## config.mk

```make
export PLATFORM = asap7
export DESIGN_NAME = oam_dma_flat
export DESIGN_NICKNAME = d
export VERILOG_FILES = /design/src/rtl/nes_bus_pkg.sv /design/src/rtl/oam_dma_if.sv /design/src/rtl/cpu_bus_mux.sv /design/src/rtl/oam_dma.sv /design/src/flat_wrapper.sv
export SDC_FILE = /design/constraint.sdc
export NUM_CORES = 1
export LEC_CHECK = 0
export ABC_AREA = 1
export ABC_CLOCK_PERIOD_IN_PS = 160
export BUFFER_PORTS_ARGS = -buffer_cell BUFx2_ASAP7_75t_R
export CAP_MARGIN = 40
export CORE_UTILIZATION = 45
export CORNER = BC
export CTS_CLUSTER_SIZE = 12
export DETAILED_ROUTE_END_ITERATION = 7
export PLACE_DENSITY = 0.72
export SETUP_SLACK_MARGIN = 50.0
export SYNTH_ARGS = -nofsm -noshare
export SYNTH_HDL_FRONTEND = slang
export SYNTH_SLANG_ARGS = --single-unit
```

## constraint.sdc

```tcl
# times in ps, capacitances in fF
create_clock -name Clk -period 160 [get_ports Clk]
set_input_delay 24 -clock Clk [delete_from_list [all_inputs] [get_ports Clk]]
set_output_delay 24 -clock Clk [all_outputs]
set_load 5 [all_outputs]
```

## src/rtl/nes_bus_pkg.sv

```systemverilog
// rtl/nes_bus_pkg.sv - shared CPU bus register map and OAM DMA state encoding
package nes_bus_pkg;

   localparam logic [15:0] PPU_CTRL_ADDR   = 16'h2000;
   localparam logic [15:0] PPU_MASK_ADDR   = 16'h2001;
   localparam logic [15:0] PPU_STATUS_ADDR = 16'h2002;
   localparam logic [15:0] OAM_ADDR_ADDR   = 16'h2003;
   localparam logic [15:0] OAM_DATA_ADDR   = 16'h2004;
   localparam logic [15:0] PPU_SCROLL_ADDR = 16'h2005;
   localparam logic [15:0] PPU_ADDR_ADDR   = 16'h2006;
   localparam logic [15:0] PPU_DATA_ADDR   = 16'h2007;
   localparam logic [15:0] DMA_REG_ADDR    = 16'h4014;
   localparam logic [15:0] APU_STATUS_ADDR = 16'h4015;
   localparam logic [15:0] JOY1_ADDR       = 16'h4016;

   localparam int DMA_XFER_LEN = 256;

   typedef enum logic [2:0] {IDLE, HALT, ALIGN, READ, WRITE} dma_state_t;

endpackage

```

## src/rtl/oam_dma_if.sv

```systemverilog
// rtl/oam_dma_if.sv - CPU bus / DMA signal bundle between the CPU side and the DMA engine
interface oam_dma_if;
   import nes_bus_pkg::*;

   logic [15:0] cpu_addr;
   logic        cpu_write;
   logic [7:0]  cpu_dout;
   logic [7:0]  bus_din;
   logic        cpu_rdy;
   logic        dma_active;
   logic [15:0] dma_addr;
   logic        dma_write;
   logic [7:0]  dma_dout;
   logic [15:0] bus_addr;
   logic        bus_write;
   logic [7:0]  bus_dout;

   modport slave (
      input  cpu_addr, cpu_write, cpu_dout, bus_din,
      output cpu_rdy, dma_active, dma_addr, dma_write, dma_dout,
      output bus_addr, bus_write, bus_dout
   );

   modport master (
      output cpu_addr, cpu_write, cpu_dout, bus_din,
      input  cpu_rdy, dma_active, dma_addr, dma_write, dma_dout,
      input  bus_addr, bus_write, bus_dout
   );

endinterface

```

## src/rtl/cpu_bus_mux.sv

```systemverilog
// rtl/cpu_bus_mux.sv - selects the shared bus owner between the CPU core and OAM DMA
module cpu_bus_mux
   import nes_bus_pkg::*;
(
   input  logic        dma_active,
   input  logic [15:0] dma_addr,
   input  logic        dma_write,
   input  logic [7:0]  dma_dout,
   input  logic [15:0] cpu_addr,
   input  logic        cpu_write,
   input  logic [7:0]  cpu_dout,
   output logic [15:0] bus_addr,
   output logic        bus_write,
   output logic [7:0]  bus_dout
);

   // DMA owns the address/data/strobe lines whenever it is active, CPU otherwise
   always_comb begin
      bus_addr  = cpu_addr;
      bus_write = cpu_write;
      bus_dout  = cpu_dout;
      if (dma_active) begin
         bus_addr  = dma_addr;
         bus_write = dma_write;
         bus_dout  = dma_dout;
      end
   end

endmodule

```

## src/rtl/oam_dma.sv

```systemverilog
// rtl/oam_dma.sv - $4014 OAM DMA engine: halts the CPU and copies one page to $2004
module oam_dma #(
   parameter logic [15:0] DMA_REG_ADDR  = nes_bus_pkg::DMA_REG_ADDR,
   parameter logic [15:0] OAM_DATA_ADDR = nes_bus_pkg::OAM_DATA_ADDR,
   parameter int          XFER_LEN      = nes_bus_pkg::DMA_XFER_LEN
) (
   input logic        Clk,
   input logic        reset,
   oam_dma_if.slave   bus
);
   import nes_bus_pkg::*;

   localparam logic [2:0] S_IDLE  = 3'(IDLE);
   localparam logic [2:0] S_HALT  = 3'(HALT);
   localparam logic [2:0] S_ALIGN = 3'(ALIGN);
   localparam logic [2:0] S_READ  = 3'(READ);
   localparam logic [2:0] S_WRITE = 3'(WRITE);

   localparam logic [7:0] LAST_IDX = 8'(XFER_LEN - 1);

   logic [2:0]  state, state_nx;
   logic [7:0]  page, page_nx;
   logic [7:0]  idx, idx_nx;
   logic [7:0]  data_reg, data_nx;
   logic        cyc_odd;
   logic        trigger;

   logic        cpu_rdy_q, dma_active_q, dma_write_q;
   logic [15:0] dma_addr_q;
   logic [7:0]  dma_dout_q;

   assign trigger = bus.cpu_write && (bus.cpu_addr == DMA_REG_ADDR);

   // next-state and counter logic; READ samples the memory map, WRITE advances idx
   always_comb begin
      state_nx = state;
      page_nx  = page;
      idx_nx   = idx;
      data_nx  = data_reg;
      case (state)
         S_IDLE: begin
            if (trigger) begin
               state_nx = S_HALT;
               page_nx  = bus.cpu_dout;
               idx_nx   = 8'h00;
            end
         end
         S_HALT:  state_nx = cyc_odd ? S_READ : S_ALIGN;
         S_ALIGN: state_nx = S_READ;
         S_READ: begin
            data_nx  = bus.bus_din;
            state_nx = S_WRITE;
         end
         S_WRITE: begin
            if (idx == LAST_IDX) begin
               state_nx = S_IDLE;
            end else begin
               idx_nx   = idx + 8'd1;
               state_nx = S_READ;
            end
         end
         default: state_nx = S_IDLE;
      endcase
   end

   // state, counters and outputs all registered; outputs decoded from the upcoming state
   always_ff @(posedge Clk or negedge reset) begin
      if (!reset) begin
         state        <= S_IDLE;
         page         <= 8'h00;
         idx          <= 8'h00;
         data_reg     <= 8'h00;
         cyc_odd      <= 1'b0;
         cpu_rdy_q    <= 1'b1;
         dma_active_q <= 1'b0;
         dma_write_q  <= 1'b0;
         dma_addr_q   <= 16'h0000;
         dma_dout_q   <= 8'h00;
      end else begin
         state        <= state_nx;
         page         <= page_nx;
         idx          <= idx_nx;
         data_reg     <= data_nx;
         cyc_odd      <= ~cyc_odd;
         cpu_rdy_q    <= (state_nx == S_IDLE);
         dma_active_q <= (state_nx == S_READ) || (state_nx == S_WRITE);
         dma_write_q  <= (state_nx == S_WRITE);
         dma_addr_q   <= (state_nx == S_READ)  ? {page_nx, idx_nx} :
                         (state_nx == S_WRITE) ? OAM_DATA_ADDR : 16'h0000;
         dma_dout_q   <= (state_nx == S_WRITE) ? data_nx : 8'h00;
      end
   end

   assign bus.cpu_rdy    = cpu_rdy_q;
   assign bus.dma_active = dma_active_q;
   assign bus.dma_write  = dma_write_q;
   assign bus.dma_addr   = dma_addr_q;
   assign bus.dma_dout   = dma_dout_q;

   cpu_bus_mux u_bus_mux (
      .dma_active (dma_active_q),
      .dma_addr   (dma_addr_q),
      .dma_write  (dma_write_q),
      .dma_dout   (dma_dout_q),
      .cpu_addr   (bus.cpu_addr),
      .cpu_write  (bus.cpu_write),
      .cpu_dout   (bus.cpu_dout),
      .bus_addr   (bus.bus_addr),
      .bus_write  (bus.bus_write),
      .bus_dout   (bus.bus_dout)
   );

endmodule

```

## src/flat_wrapper.sv

```systemverilog
// flat-port wrapper written by rule: the top's interface ports become plain ports
module oam_dma_flat import nes_bus_pkg::*;
#(
   parameter logic [15:0] DMA_REG_ADDR  = nes_bus_pkg::DMA_REG_ADDR,
   parameter logic [15:0] OAM_DATA_ADDR = nes_bus_pkg::OAM_DATA_ADDR,
   parameter int          XFER_LEN      = nes_bus_pkg::DMA_XFER_LEN
)
  (Clk, reset, bus_cpu_addr, bus_cpu_write, bus_cpu_dout, bus_bus_din, bus_cpu_rdy, bus_dma_active, bus_dma_addr, bus_dma_write, bus_dma_dout, bus_bus_addr, bus_bus_write, bus_bus_dout);
  oam_dma_if bus_i ();
  input logic Clk;
  input logic reset;
  input wire logic [$bits(bus_i.cpu_addr)-1:0] bus_cpu_addr;
  input wire logic [$bits(bus_i.cpu_write)-1:0] bus_cpu_write;
  input wire logic [$bits(bus_i.cpu_dout)-1:0] bus_cpu_dout;
  input wire logic [$bits(bus_i.bus_din)-1:0] bus_bus_din;
  output wire logic [$bits(bus_i.cpu_rdy)-1:0] bus_cpu_rdy;
  output wire logic [$bits(bus_i.dma_active)-1:0] bus_dma_active;
  output wire logic [$bits(bus_i.dma_addr)-1:0] bus_dma_addr;
  output wire logic [$bits(bus_i.dma_write)-1:0] bus_dma_write;
  output wire logic [$bits(bus_i.dma_dout)-1:0] bus_dma_dout;
  output wire logic [$bits(bus_i.bus_addr)-1:0] bus_bus_addr;
  output wire logic [$bits(bus_i.bus_write)-1:0] bus_bus_write;
  output wire logic [$bits(bus_i.bus_dout)-1:0] bus_bus_dout;
  assign bus_i.cpu_addr = bus_cpu_addr;
  assign bus_i.cpu_write = bus_cpu_write;
  assign bus_i.cpu_dout = bus_cpu_dout;
  assign bus_i.bus_din = bus_bus_din;
  assign bus_cpu_rdy = bus_i.cpu_rdy;
  assign bus_dma_active = bus_i.dma_active;
  assign bus_dma_addr = bus_i.dma_addr;
  assign bus_dma_write = bus_i.dma_write;
  assign bus_dma_dout = bus_i.dma_dout;
  assign bus_bus_addr = bus_i.bus_addr;
  assign bus_bus_write = bus_i.bus_write;
  assign bus_bus_dout = bus_i.bus_dout;
  oam_dma #(.DMA_REG_ADDR(DMA_REG_ADDR), .OAM_DATA_ADDR(OAM_DATA_ADDR), .XFER_LEN(XFER_LEN)) u_core (.Clk(Clk), .reset(reset), .bus(bus_i));
endmodule
```

* Word level (Yosys, flattened, before mapping)
Cells that the tools add are included.
** Word-level totals
- Latch bits :: 0
- Memory bits (read-only) :: 0
- Memory bits (writable) :: 0
- Memories kept :: 0
- Output and inout bits :: 52
- Register bits after elaboration :: 55
- Input port bits :: 35
** Operators by class
- Bitwise operators :: 1
- Equal/unequal tests :: 8
- Mux-type cells :: 16
- Magnitude comparators :: 0
- Multipliers :: 0
- Reduce and logical (&&, ||, !) cells :: 4
- Shift operators :: 0
- Divide/modulo/power cells :: 0
- $add $sub $neg :: 1
** Operators with widths (count)
- 8-bit two-way mux :: 7
- 16-bit two-way mux :: 2
- 16-bit by 15-bit equality test with 1-bit output (second input constant) :: 1
- 8-bit case mux with 2 select lines :: 1
- 3-bit case mux with 5 select lines :: 1
- 14-bit two-way mux :: 1
- 3-bit by 2-bit equality test with 1-bit output (second input constant) :: 3
- 8-bit by 1-bit adder with 8-bit output (second input constant) :: 1
- 8-bit equality test (second input constant) :: 1
- 3-bit equality test (second input constant) :: 2
- 3-bit zero test :: 2
- 3-bit by 1-bit equality test with 1-bit output (second input constant) :: 1
- 3-bit two-way mux :: 1
- 1-bit two-way mux :: 2
- 2-bit two-way mux :: 1
- 1-bit logical AND :: 1
- 1-bit logical OR :: 1
- 1-bit NOT :: 1

* Logic depth before layout (Yosys ltp)
Gate-level depths: netlist of the first run.
- Depth in word-level cells :: 7
- Mapped depth :: 10

* By module
From an unflattened synthesis of the first run, not the netlist that was laid out.
** Second synthesis, totals
- Cell total of the unflattened synthesis :: 304
- Area, all modules :: 44.207 um^2
** By module, submodules not included
- oam_dma :: area an instance 34.103 um^2, sequential area each 17.438 um^2, cells an instance 223, instances 1
- cpu_bus_mux :: area an instance 10.104 um^2, sequential area each 0.000 um^2, cells an instance 81, instances 1

* Worst setup path before layout of the first run
No wires, ideal clock.
- Path type :: register to register
- From :: register u_core.state[1]
- To :: register u_core.dma_addr_q[13] (netlist: u_core.bus.dma_addr[13])
- Period minus slack after synthesis :: 182.8 ps
- Setup time :: 15.0 ps
- Required time :: 145.0 ps
- Stages on the path, launching flop included :: 8
- Path slack :: -22.8 ps
- Arrival :: 167.8 ps
- Path through :: DFFASRHQNx1 > AND2x4 > OR3x1 > AO21x2 > NAND2x2 > BUFx12f > OAI21x1 > NAND2x2
** On the way
- Cells in the longest elaborated chain, start to end :: 5
- Elaborated cells between the ends (all ways) :: 12
- Those cells by class :: eq/ne (6); mux (5); reduce/logical (1)
** RTL lines
- start: declaration :: line oam_dma.sv:21 : logic [2:0] state, state_nx;
- start signal: assignment :: line oam_dma.sv:80 : state <= state_nx;
- 3-bit equality test (tied with other cells) :: line oam_dma.sv:40 : case (state)
- 3-bit case mux with 5 select lines :: line oam_dma.sv:40
- 3-bit equality test :: line oam_dma.sv:89 : (state_nx == S_WRITE) ? OAM_DATA_ADDR : 16'h0000;
- 14-bit two-way mux :: line oam_dma.sv:89
- 16-bit two-way mux (*) :: line oam_dma.sv:88 : dma_addr_q <= (state_nx == S_READ) ? {page_nx, idx_nx} :
- end signal: assignment :: line oam_dma.sv:88
- end: declaration :: line oam_dma.sv:29 : logic [15:0] dma_addr_q;
Mark *: on every way between the ends. The rest lies on a longest branch, timed or not.

* Worst setup path in the final report of the first run
- From :: register u_core.dma_active_q (netlist: u_core.bus.dma_active)
- To :: output bus_bus_dout[1]
** On the way
- Cells in the longest elaborated chain, start to end :: 1
** RTL lines
- start: declaration :: line oam_dma.sv:28 : logic cpu_rdy_q, dma_active_q, dma_write_q;
- start signal: assignment :: line oam_dma.sv:86 : dma_active_q <= (state_nx == S_READ) || (state_nx == S_WRITE);
- 8-bit two-way mux :: line cpu_bus_mux.sv:22 : if (dma_active) begin
- end: declaration :: line flat_wrapper.sv:23 : output wire logic [$bits(bus_i.bus_dout)-1:0] bus_bus_dout;
No other way between the ends.

==> impl_results.md, run 1 <==
* Run status: finished, violations left
* Failing checks: setup timing
* Hold_sp: bus_cpu_dout[7]
* Sw Pwr at 1.23 mW
* Final std cells w/o fill at 586
* Post-synthesis sequential area ratio at 0.434
* Peak supply drop at 0.0140 V
* Hold Crit Class: in -> reg
* Initial Util at 0.466
* WHS Path Cells at 4
* R2R cell count at 6
* Req. time, crit path at 136 ps
* Hold Path Sink: u_core.page[7]
* TritonCTS clock tree: built
* Htree depth at 2
* Startpoint types: flip-flop
* Worst-margin pin slew at 40.6 ps
* Final Cycle Share at 1.22
* # DRC at 0
* Setup_tns at -1509 ps
* Combinational fraction of design power at 0.708
* Count of final hold-check violations at 0
* Cell area after placement at 54.4 um2
* Placed cells at 530
* Max-cap violations at 0
* FF+latch count, synth at 46
* Final hold slack at 4.55 ps
* CP Capture Type: output pin
* Root buf cell: BUFx2
* Routed M2 length at 336 um
* Pwr dens at 44,500 nW/um2
* CP top delay family: buffers and inverters
* Vias/cell at 5.65
* RR Startpoint: u_core.state[0]
* Slew Limit Fails at 0
* WL/cell at 1.66 um
* DIE HEIGHT at 11.5 um
* Dpl hpwl at 682 um
* Setup violations, final at 68
* Worst r2r dst: u_core.bus.dma_addr[11]
* Largest net degree at the start of global routing at 17
* Clock share of power at 0.088
* Max Root-Sink Buffers at 2
* Rows at 34
* Fin Clk Skew at 3.68 ps
* Switch share at 0.435
* Gr usage total at 0.0913
* Worst setup margin at -35.2 ps
* GP Congestion at 0.550
* Cell mode on critical path: BUFx6f
* Leakage at 38.4 nW
* Seq pwr share at 0.204
* M4 wire len at 100 um
* Worst R2R Setup Slack at -32 ps
* Grt total ovfl at 0
* F_max at 5120 MHz
* Total power draw at 2.82 mW
* CTS Sinks at 46
* Ys Warns at 1
* RSZ-0062 raised after global routing: true
* Number of global-route vias before repair at 3,200
* Share of cells above drive strength 1 at 0.560
* Mapped Cells at 295
* Cell-internal power at 1.59 mW
* Die width at 11.5 um
* Final min period at 195 ps
* Nets at 552
* First-pass DRT Iterations at 3
* Skew-Pair Late Insertion Delay at 42 ps
* Diode count at 0
* Routed wire length at 970 um
* Worst-path fanout max at 6
* Global-route wire length before repair at 1560 um
* Relative slew slack at 0.873
* Crit path DAT at 171 ps
* Synth Cell Area at 40.2 um2
* Clock slew at reported path FFs at 32 ps
* Critical path's slowest cell: DFFASRHQNx1
* Crit path largest cell delay at 46 ps
* Finished Cell Area at 63.4 um2
* IO buf count at 86
* Die area at 131 um2
* Post-Syn Area per Cell at 0.136 um2
* Post-route ant nets at 0
* Buf/Inv on CP at 3
* WS Path Type: reg -> out
* CTS buffer count at 5
* Total number of vias at 3,311
* IO Count at 87
* Drt initial violations at 85
* Core area at 86.3 um2
* CP Cell Sequence: BUFx6f > BUFx12f > NOR2x1 > AO21x2 > BUFx6f
* Area delta synth->final at 57.7%
* Wire length on M3 at 490 um
* Yosys cell types at 27
## repair_timing
item | 4_1_cts | 5_1_grt
resized for setup | 120 | 17
hold endpoints to repair | 36 | 1
setup endpoints to repair | 97 | 97
cloned | 4 | 0
setup buffers | 12 | 4
hold buffers | 27 | 1
pin swaps | 32 | 6
## per-layer routing
layer,track usage,up-vias,part of all wire
M7,0,-,0
M6,0,0,0
M5,0.0348,0,0.043
M4,0.0283,41,0.10
M3,0.187,203,0.51
M2,0.197,1764,0.35
M1,-,1303,-
## placed cells by master, fill, tap and decap left out, types with 14 or more instances in the layout
cell | netlist | final
BUFx3 | 0 | 75
BUFx2 | 7 | 68
DFFASRHQNx1 | 46 | 46
TIEHIx1 | 1 | 46
INVx1 | 45 | 39
BUFx6f | 0 | 35
NOR2x1 | 40 | 32
AO21x2 | 2 | 28
NAND2x2 | 15 | 23
NOR2x2 | 11 | 19
NAND2x1 | 23 | 15
AO21x1 | 40 | 14
## area by class of cell
class                   instances  area [um2]
flip-flops and latches         46        17.4
well taps                      68        1.98
multi-input cells             185        21.1
clock inverters                 1       0.102
repair buffers                179        17.4
inverters                      54        2.67
clock buffers                   7       0.714
fillers                       429        22.8
tie cells                      46        2.01
## how the worst max path moves through the flow
stage | start | to | slack [ps] | cells past startpoint
floorplan | u_core.state[1] | u_core.bus.dma_addr[13] | -23 | 7
global placement | u_core.state[0] | u_core.bus.dma_addr[0] | -22 | 6
detailed placement | u_core.state[0] | u_core.bus.dma_addr[0] | -24 | 6
CTS | u_core.bus.dma_active | bus_bus_addr[13] | -33 | 5
global route | u_core.bus.dma_active | bus_bus_addr[3] | -40 | 5
finish | u_core.bus.dma_active | bus_bus_dout[1] | -35 | 5
## registers in the layout (all words and copies together), names as in the netlist
register,flops
u_core.bus.cpu_rdy,1
u_core.bus.dma_active,1
u_core.bus.dma_addr,16
u_core.bus.dma_dout,8
u_core.bus.dma_write,1
u_core.cyc_odd,1
u_core.idx,8
u_core.page,8
u_core.state,2
## worst register-to-register path: cells and delay by family (launching register included)
kind | cells | stage delay [ps]
AND/OR/NAND/NOR | 4 | 80
flip-flops | 1 | 58
AO/OA/AOI/OAI | 1 | 22
buffers and inverters | 1 | 21
## per-stage QoR
step	utilization	setup slack [ps]
after floorplan	-	-22.6
after global placement	0.631	-22.2
after detailed placement	0.631	-23.5
after CTS	0.721	-32.8
after global routing	0.735	-40.5
final	0.735	-35.2
## cell usage after synthesis, drive strengths merged
cell type | instances | area, um2
AOI21 | 5 | 0.583
AO21 | 42 | 3.70
OAI21 | 11 | 1.28
AND2 | 13 | 1.69
BUF | 9 | 0.889
NAND2 | 38 | 4.20
DFFASRHQN | 46 | 17.4
NOR2 | 51 | 5.10
NOR3 | 4 | 0.642
TIEHI | 1 | 0.0437
OR3 | 1 | 0.0875
AND3 | 13 | 1.15
NAND3 | 2 | 0.321
OA21 | 2 | 0.204
OAI22 | 1 | 0.146
AND4 | 2 | 0.204
INV | 54 | 2.51
## power groups by stage
stage               sequential (mW)  combinational [mW]  clock [mW]
global placement              0.581                1.51           0
detailed placement            0.583                1.51           0
CTS                           0.570                1.91       0.252
floorplan                     0.575                1.15           0
finish                        0.575                2.00       0.249
global route                  0.582                2.05       0.262
## cells by family after synthesis
kind of cell,Yosys count,share of synthesized area
compound gates,61,0.147
other cells,1,0.00109
flops,46,0.434
buf+inv,63,0.0845
simple gates,124,0.333
Note: power is estimated with default switching activity, not from simulation.
==> run 2, diff against run 1 <==
--- a/config.mk
+++ b/config.mk
@@ -9,6 +9,7 @@
 export ABC_CLOCK_PERIOD_IN_PS = 160
 export BUFFER_PORTS_ARGS = -buffer_cell BUFx2_ASAP7_75t_R
 export CAP_MARGIN = 40
+export CORE_MARGIN = 1.5
 export CORE_UTILIZATION = 45
 export CORNER = BC
 export CTS_CLUSTER_SIZE = 12
==> impl_results.md, run 2 (same netlist as run 1, synthesis figures left out) <==
* Run status: finished, violations left
* Failing checks: setup timing
* Finished Cell Area at 63.1 um2 (-0.46%)
* Setup violations, final at 62 (-8.8%)
* Total power draw at 2.78 mW (-1.4%)
* Pwr dens at 44,100 nW/um2 (-0.90%)
* DIE HEIGHT at 12.5 um (+8.7%)
* Drt initial violations at 33 (-61%)
* Final hold slack at 5.12 ps (+0.570 ps)
* Worst-margin pin slew at 70.6 ps (+30.0 ps)
* IO buf count at 86 (unchanged)
* CTS buffer count at 5 (unchanged)
* WL/cell at 1.64 um (-1.1%)
* Number of global-route vias before repair at 3,198 (-0.063%)
* Final min period at 195 ps (-0.272 ps)
* Worst setup margin at -34.9 ps (+0.272 ps)
* CP top delay family: buffers and inverters
* CP Capture Type: output pin
* Slew Limit Fails at 0 (unchanged)
* Crit path largest cell delay at 47 ps (about the same)
* Hold Crit Class: in -> reg
* Share of cells above drive strength 1 at 0.558 (-0.00171)
* Post-route ant nets at 0 (unchanged)
* Post-Route Utilization at 0.732 (-0.00338)
* Global-route wire length before repair at 1520 um (-2.4%)
* Commonest non-fill, non-tap cell in the layout: BUFx3
* Startpoint types: flip-flop
* Nets at 550 (-0.36%)
* Grt total ovfl at 0 (unchanged)
* Placed cells at 527 (-0.57%)
* Skew-Pair Late Insertion Delay at 41 ps (about the same)
* Routed wire length at 956 um (-1.4%)
* CTS Sinks at 46 (unchanged)
* Hold_sp: bus_cpu_dout[0]
* Peak supply drop at 0.0138 V (-1.8%)
* Vias/cell at 5.56 (-1.5%)
* Crit path DAT at 171 ps (about the same)
* IO Count at 87 (unchanged)
* Routed M2 length at 361 um (+7.4%)
* M4 wire len at 106 um (+6.0%)
* # DRC at 0 (unchanged)
* Worst R2R Setup Slack at -32 ps (about the same)
* Worst Setup SP: u_core.bus.dma_active
* Worst-path fanout max at 7 (+1)
* Most frequent cells in the layout: BUFx3, BUFx2, DFFASRHQNx1, TIEHIx1
* Cell area after placement at 54.2 um2 (-0.48%)
* Dpl hpwl at 726 um (+6.5%)
* Max Root-Sink Buffers at 2 (unchanged)
* Req. time, crit path at 136 ps (about the same)
* Critical path's slowest cell: DFFASRHQNx1
* Total number of vias at 3,249 (-1.9%)
* Initial Util at 0.466 (unchanged)
* RSZ-0062 raised after global routing: true
* CP Cell Sequence: BUFx3 > BUFx6f > NOR2x1 > AO21x2 > BUFx6f
* GP Congestion at 0.548 (-0.31%)
* Wire length on M3 at 456 um (-6.9%)
* Final Cycle Share at 1.22 (-0.00170)
* Die area at 155 um2 (+18%)
* Relative slew slack at 0.779 (-0.0938)
* Die width at 12.5 um (+8.7%)
* First-pass DRT Iterations at 3 (unchanged)
* RR Startpoint: u_core.state[0]
* Area delta synth->final at 57.0%
* TritonCTS clock tree: built
* Core area at 86.3 um2 (unchanged)
* Max reg flops at 16 (unchanged)
* Diode count at 0 (unchanged)
* Htree depth at 2 (unchanged)
* Buf/Inv on CP at 3 (unchanged)
* Max-cap violations at 0 (unchanged)
* Clock slew at reported path FFs at 30 ps (-2 ps)
* Largest net degree at the start of global routing at 21 (+4)
* Root buf cell: BUFx2
* Rows at 34 (unchanged)
* Final std cells w/o fill at 584 (-0.34%)
* WS Path Type: reg -> out
* Fin Clk Skew at 4.52 ps (+0.836 ps)
* Gr usage total at 0.0769 (-0.0144)
* Place WS at -26.6 ps (-3.11 ps)
* F_max at 5130 MHz (+0.14%)
* Cell mode on critical path: BUFx6f
* Setup_tns at -1490 ps (+19.1 ps)
* Count of final hold-check violations at 0 (unchanged)
* Leakage at 38.2 nW (-0.65%)
## run 2: path summary, 6_finish.rpt
check	to	cells past startpoint
min reg2reg	u_core.cyc_odd	0
min	u_core.page[0]	4
min in group asynchronous	u_core.idx[2]	3
max	bus_bus_addr[6]	5
max in group asynchronous	u_core.bus.dma_addr[13]	4
max reg2reg	u_core.bus.dma_addr[8]	6
## run 2: layout make-up
class	count	area [um2]
Timing Repair Buffer	177	17.0
Clock buffer	7	0.714
Tie cell	46	2.01
Multi-Input combinational cell	185	21.1
Fill cell	395	23.1
Sequential cell	46	17.4
Clock inverter	1	0.102
Tap cell	68	1.98
Inverter	54	2.68
## run 2: power by group
part	internal (mW)	switching (mW)	leakage [nW]
combinational	0.978	0.987	32.4
clock	0.104	0.139	0.603
sequential	0.490	0.0818	5.13
## run 2: timing repair
item / CTS / global route
hold buffers: 27 / 0
pin swaps: 24 / 24
cloned: 5 / 0
endpoints found under the hold margin: 35 / 0
setup buffers: 9 / 8
setup endpoints to repair: 97 / 97
gates resized for setup: 128 / 19
## run 2: tightest hold or removal path, delay by kind of cell
kind / cells / cell delay (ps)
buffers and inverters: 2 / 25
AND/OR/NAND/NOR: 2 / 12
## run 2: metal layers
| metal | GRT usage | part of all wire | vias up |
|---|---|---|---|
| M1 | - | - | 1299 |
| M2 | 0.168 | 0.38 | 1705 |
| M3 | 0.158 | 0.48 | 206 |
| M4 | 0.0246 | 0.11 | 39 |
| M5 | 0.0235 | 0.035 | 0 |
| M6 | 0 | 0 | 0 |
| M7 | 0 | 0 | - |
==> run 3, diff against run 2 <==
--- a/config.mk
+++ b/config.mk
@@ -6,7 +6,7 @@
 export NUM_CORES = 1
 export LEC_CHECK = 0
 export ABC_AREA = 1
-export ABC_CLOCK_PERIOD_IN_PS = 160
+export ABC_CLOCK_PERIOD_IN_PS = 200
 export BUFFER_PORTS_ARGS = -buffer_cell BUFx2_ASAP7_75t_R
 export CAP_MARGIN = 40
 export CORE_MARGIN = 1.5
@@ -14,7 +14,7 @@
 export CORNER = BC
 export CTS_CLUSTER_SIZE = 12
 export DETAILED_ROUTE_END_ITERATION = 7
-export PLACE_DENSITY = 0.72
+export PLACE_DENSITY = 0.69
 export SETUP_SLACK_MARGIN = 50.0
 export SYNTH_ARGS = -nofsm -noshare
 export SYNTH_HDL_FRONTEND = slang
==> constraint.sdc (replaced) <==
# times in ps, capacitances in fF
create_clock -name Clk -period 200 [get_ports Clk]
set_input_delay 30 -clock Clk [delete_from_list [all_inputs] [get_ports Clk]]
set_output_delay 30 -clock Clk [all_outputs]
set_load 5 [all_outputs]
==> impl_results.md, run 3 (same netlist as run 1, synthesis figures left out) <==
* Run status: finished, violations left
* Failing checks: setup timing
* Initial Util at 0.466 (unchanged)
* Total number of vias at 3,106 (-4.4%)
* Crit path DAT at 171 ps (about the same)
* Worst setup margin at -0.749 ps (+34.2 ps)
* Largest net degree at the start of global routing at 33 (+57%)
* Worst-margin pin slew at 53.0 ps (-17.6 ps)
* Relative slew slack at 0.834 (+0.0550)
* IO Count at 87 (unchanged)
* RSZ-0062 raised after global routing: true
* Req. time, crit path at 170 ps (+34 ps)
* Most Crowded Layer GR: M2
* M4 track demand over resource at 0.0207 (-0.00393)
* GP Congestion at 0.560 (+2.0%)
* Vias/cell at 5.68 (+2.1%)
* Gr usage total at 0.0761 (-0.000790)
* Fin Clk Skew at 4.31 ps (-0.211 ps)
* Fill cells at 450 (+14%)
* WL/cell at 1.74 um (+6.4%)
* Wire length on M3 at 468 um (+2.6%)
* Most frequent cells in the layout: BUFx3, BUFx2, DFFASRHQNx1, TIEHIx1, INVx1
* CTS buffer count at 5 (unchanged)
* Htree depth at 2 (unchanged)
* Placed cells at 496 (-5.9%)
* Die area at 155 um2 (unchanged)
* # DRC at 0 (unchanged)
* CP Capture Type: output pin
* R2R cell count at 7 (+1)
* Hold Crit Class: in -> async
* Pwr dens at 35,700 nW/um2 (-19%)
* M2 global-route usage at 0.168 (-0.000837)
* Peak supply drop at 0.0117 V (-15%)
* Clock slew at reported path FFs at 30 ps (about the same)
* Setup violations, final at 4 (-94%)
* Nets at 513 (-6.7%)
* Rows at 34 (unchanged)
* Leakage at 34.1 nW (-11%)
* TritonCTS clock tree: built
* Commonest non-fill, non-tap cell in the layout: BUFx3
* RR Startpoint: u_core.state[1]
* Routed M2 length at 351 um (-2.8%)
* Post-Route Utilization at 0.683 (-0.0483)
* Number of global-route vias before repair at 2,999 (-6.2%)
* Die width at 12.5 um (unchanged)
* Root buf cell: BUFx2
* Core area at 86.3 um2 (unchanged)
* Final min period at 201 ps
* Final Cycle Share at 1.00
* Dpl hpwl at 692 um (-4.6%)
* Startpoint types: flip-flop
* Worst Setup SP: u_core.bus.dma_active
* Worst-path fanout max at 7 (unchanged)
* Global-route wire length before repair at 1510 um (-0.72%)
* Post-route ant nets at 0 (unchanged)
* Routed wire length at 953 um (-0.31%)
* Count of final hold-check violations at 0 (unchanged)
* WS Path Type: reg -> out
* Area delta synth->final at 46.6%
* GR Util M3 at 0.158 (+0.000399)
* Skew-Pair Late Insertion Delay at 42 ps (about the same)
* Drt initial violations at 46 (+39%)
* Max reg flops at 16 (unchanged)
* Max Root-Sink Buffers at 2 (unchanged)
* Max-cap violations at 0 (unchanged)
* Share of cells above drive strength 1 at 0.478 (-0.0801)
* IO buf count at 86 (unchanged)
* M4 wire len at 92 um (-13%)
* CTS Sinks at 46 (unchanged)
* Grt total ovfl at 0 (unchanged)
* DIE HEIGHT at 12.5 um (unchanged)
* First-pass DRT Iterations at 3 (unchanged)
* Final std cells w/o fill at 547 (-6.3%)
* F_max at 4980 MHz
* Slew Limit Fails at 0 (unchanged)
* Diode count at 0 (unchanged)
run 3: cell types whose count changed in the layout (fill, tap and decap cells not counted), moves of 4 or more:
cell / previous run / this run
NOR2x1: 32 / 28
BUFx2: 68 / 56
AO21x2: 27 / 2
BUFx3: 73 / 66
NOR2x2: 19 / 23
BUFx6f: 39 / 21
AO21x1: 15 / 40
run 3: power by group:
group	internal, mW	total, mW	switching [mW]
combinational	0.677	1.46	0.786
sequential	0.392	0.464	0.0711
clock	0.0625	0.177	0.114
run 3: per-layer routing:
metal	part of all wire	vias up
M1	-	1225
M2	0.37	1661
M6	0	0
M4	0.097	44
M3	0.49	176
M7	0	-
M5	0.043	0
run 3: worst paths after layout:
kind | end | slack, ps
worst max-delay path | bus_bus_addr[2] | -0.7
worst min-delay path | u_core.bus.dma_addr[7] | 0.2
worst max register to register | u_core.bus.dma_addr[8] | 6
worst min register to register | u_core.cyc_odd | 31
max in group asynchronous | u_core.state[0] | 148
min in group Clk | u_core.page[6] | 2
run 3: what timing repair did:
| item | 4_1_cts | 5_1_grt |
|---|---|---|
| cloned | 6 | 0 |
| endpoints found under the setup margin | 80 | 87 |
| hold endpoints to repair | 28 | 0 |
| pin swaps | 42 | 13 |
| hold buffers | 15 | 0 |
| setup buffers | 20 | 2 |
| resized for setup | 100 | 24 |
run 3: metrics by stage:
| stage | setup slack [ps] | power, mW | TNS, ps | cell area, um2 | hold WS, ps |
|---|---|---|---|---|---|
| floorplan | 17.4 | 1.33 | 0 | 42.5 | 4.21 |
| global placement | 10.6 | 1.55 | 0 | 50.8 | 30.8 |
| detailed placement | 7.98 | 1.56 | 0 | 50.8 | 30.5 |
| CTS | 0.885 | 2.04 | 0 | 57.7 | 0.00932 |
| global route | -7.32 | 2.17 | -156 | 58.9 | 0.0614 |
| finish | -0.749 | 2.10 | -1.28 | 58.9 | 0.248 |
run 3: area by class of cell:
class                           instances  area, um2  share of cell area
Sequential cell                        46       17.4               0.296
Clock inverter                          2      0.146             0.00247
Multi-Input combinational cell        185       21.1               0.357
Clock buffer                            6      0.539             0.00915
Tie cell                               46       2.01              0.0341
Timing Repair Buffer                  140       13.1               0.222
Tap cell                               68       1.98              0.0336
Inverter                               54       2.68              0.0455
run 3: worst max-delay path, stage by stage, from the launching register on:
cell and delay (ps):
DFFASRHQNx1 50, BUFx6f 19, BUFx12f 15, NOR2x2 8, AO21x1 17, BUFx3 17
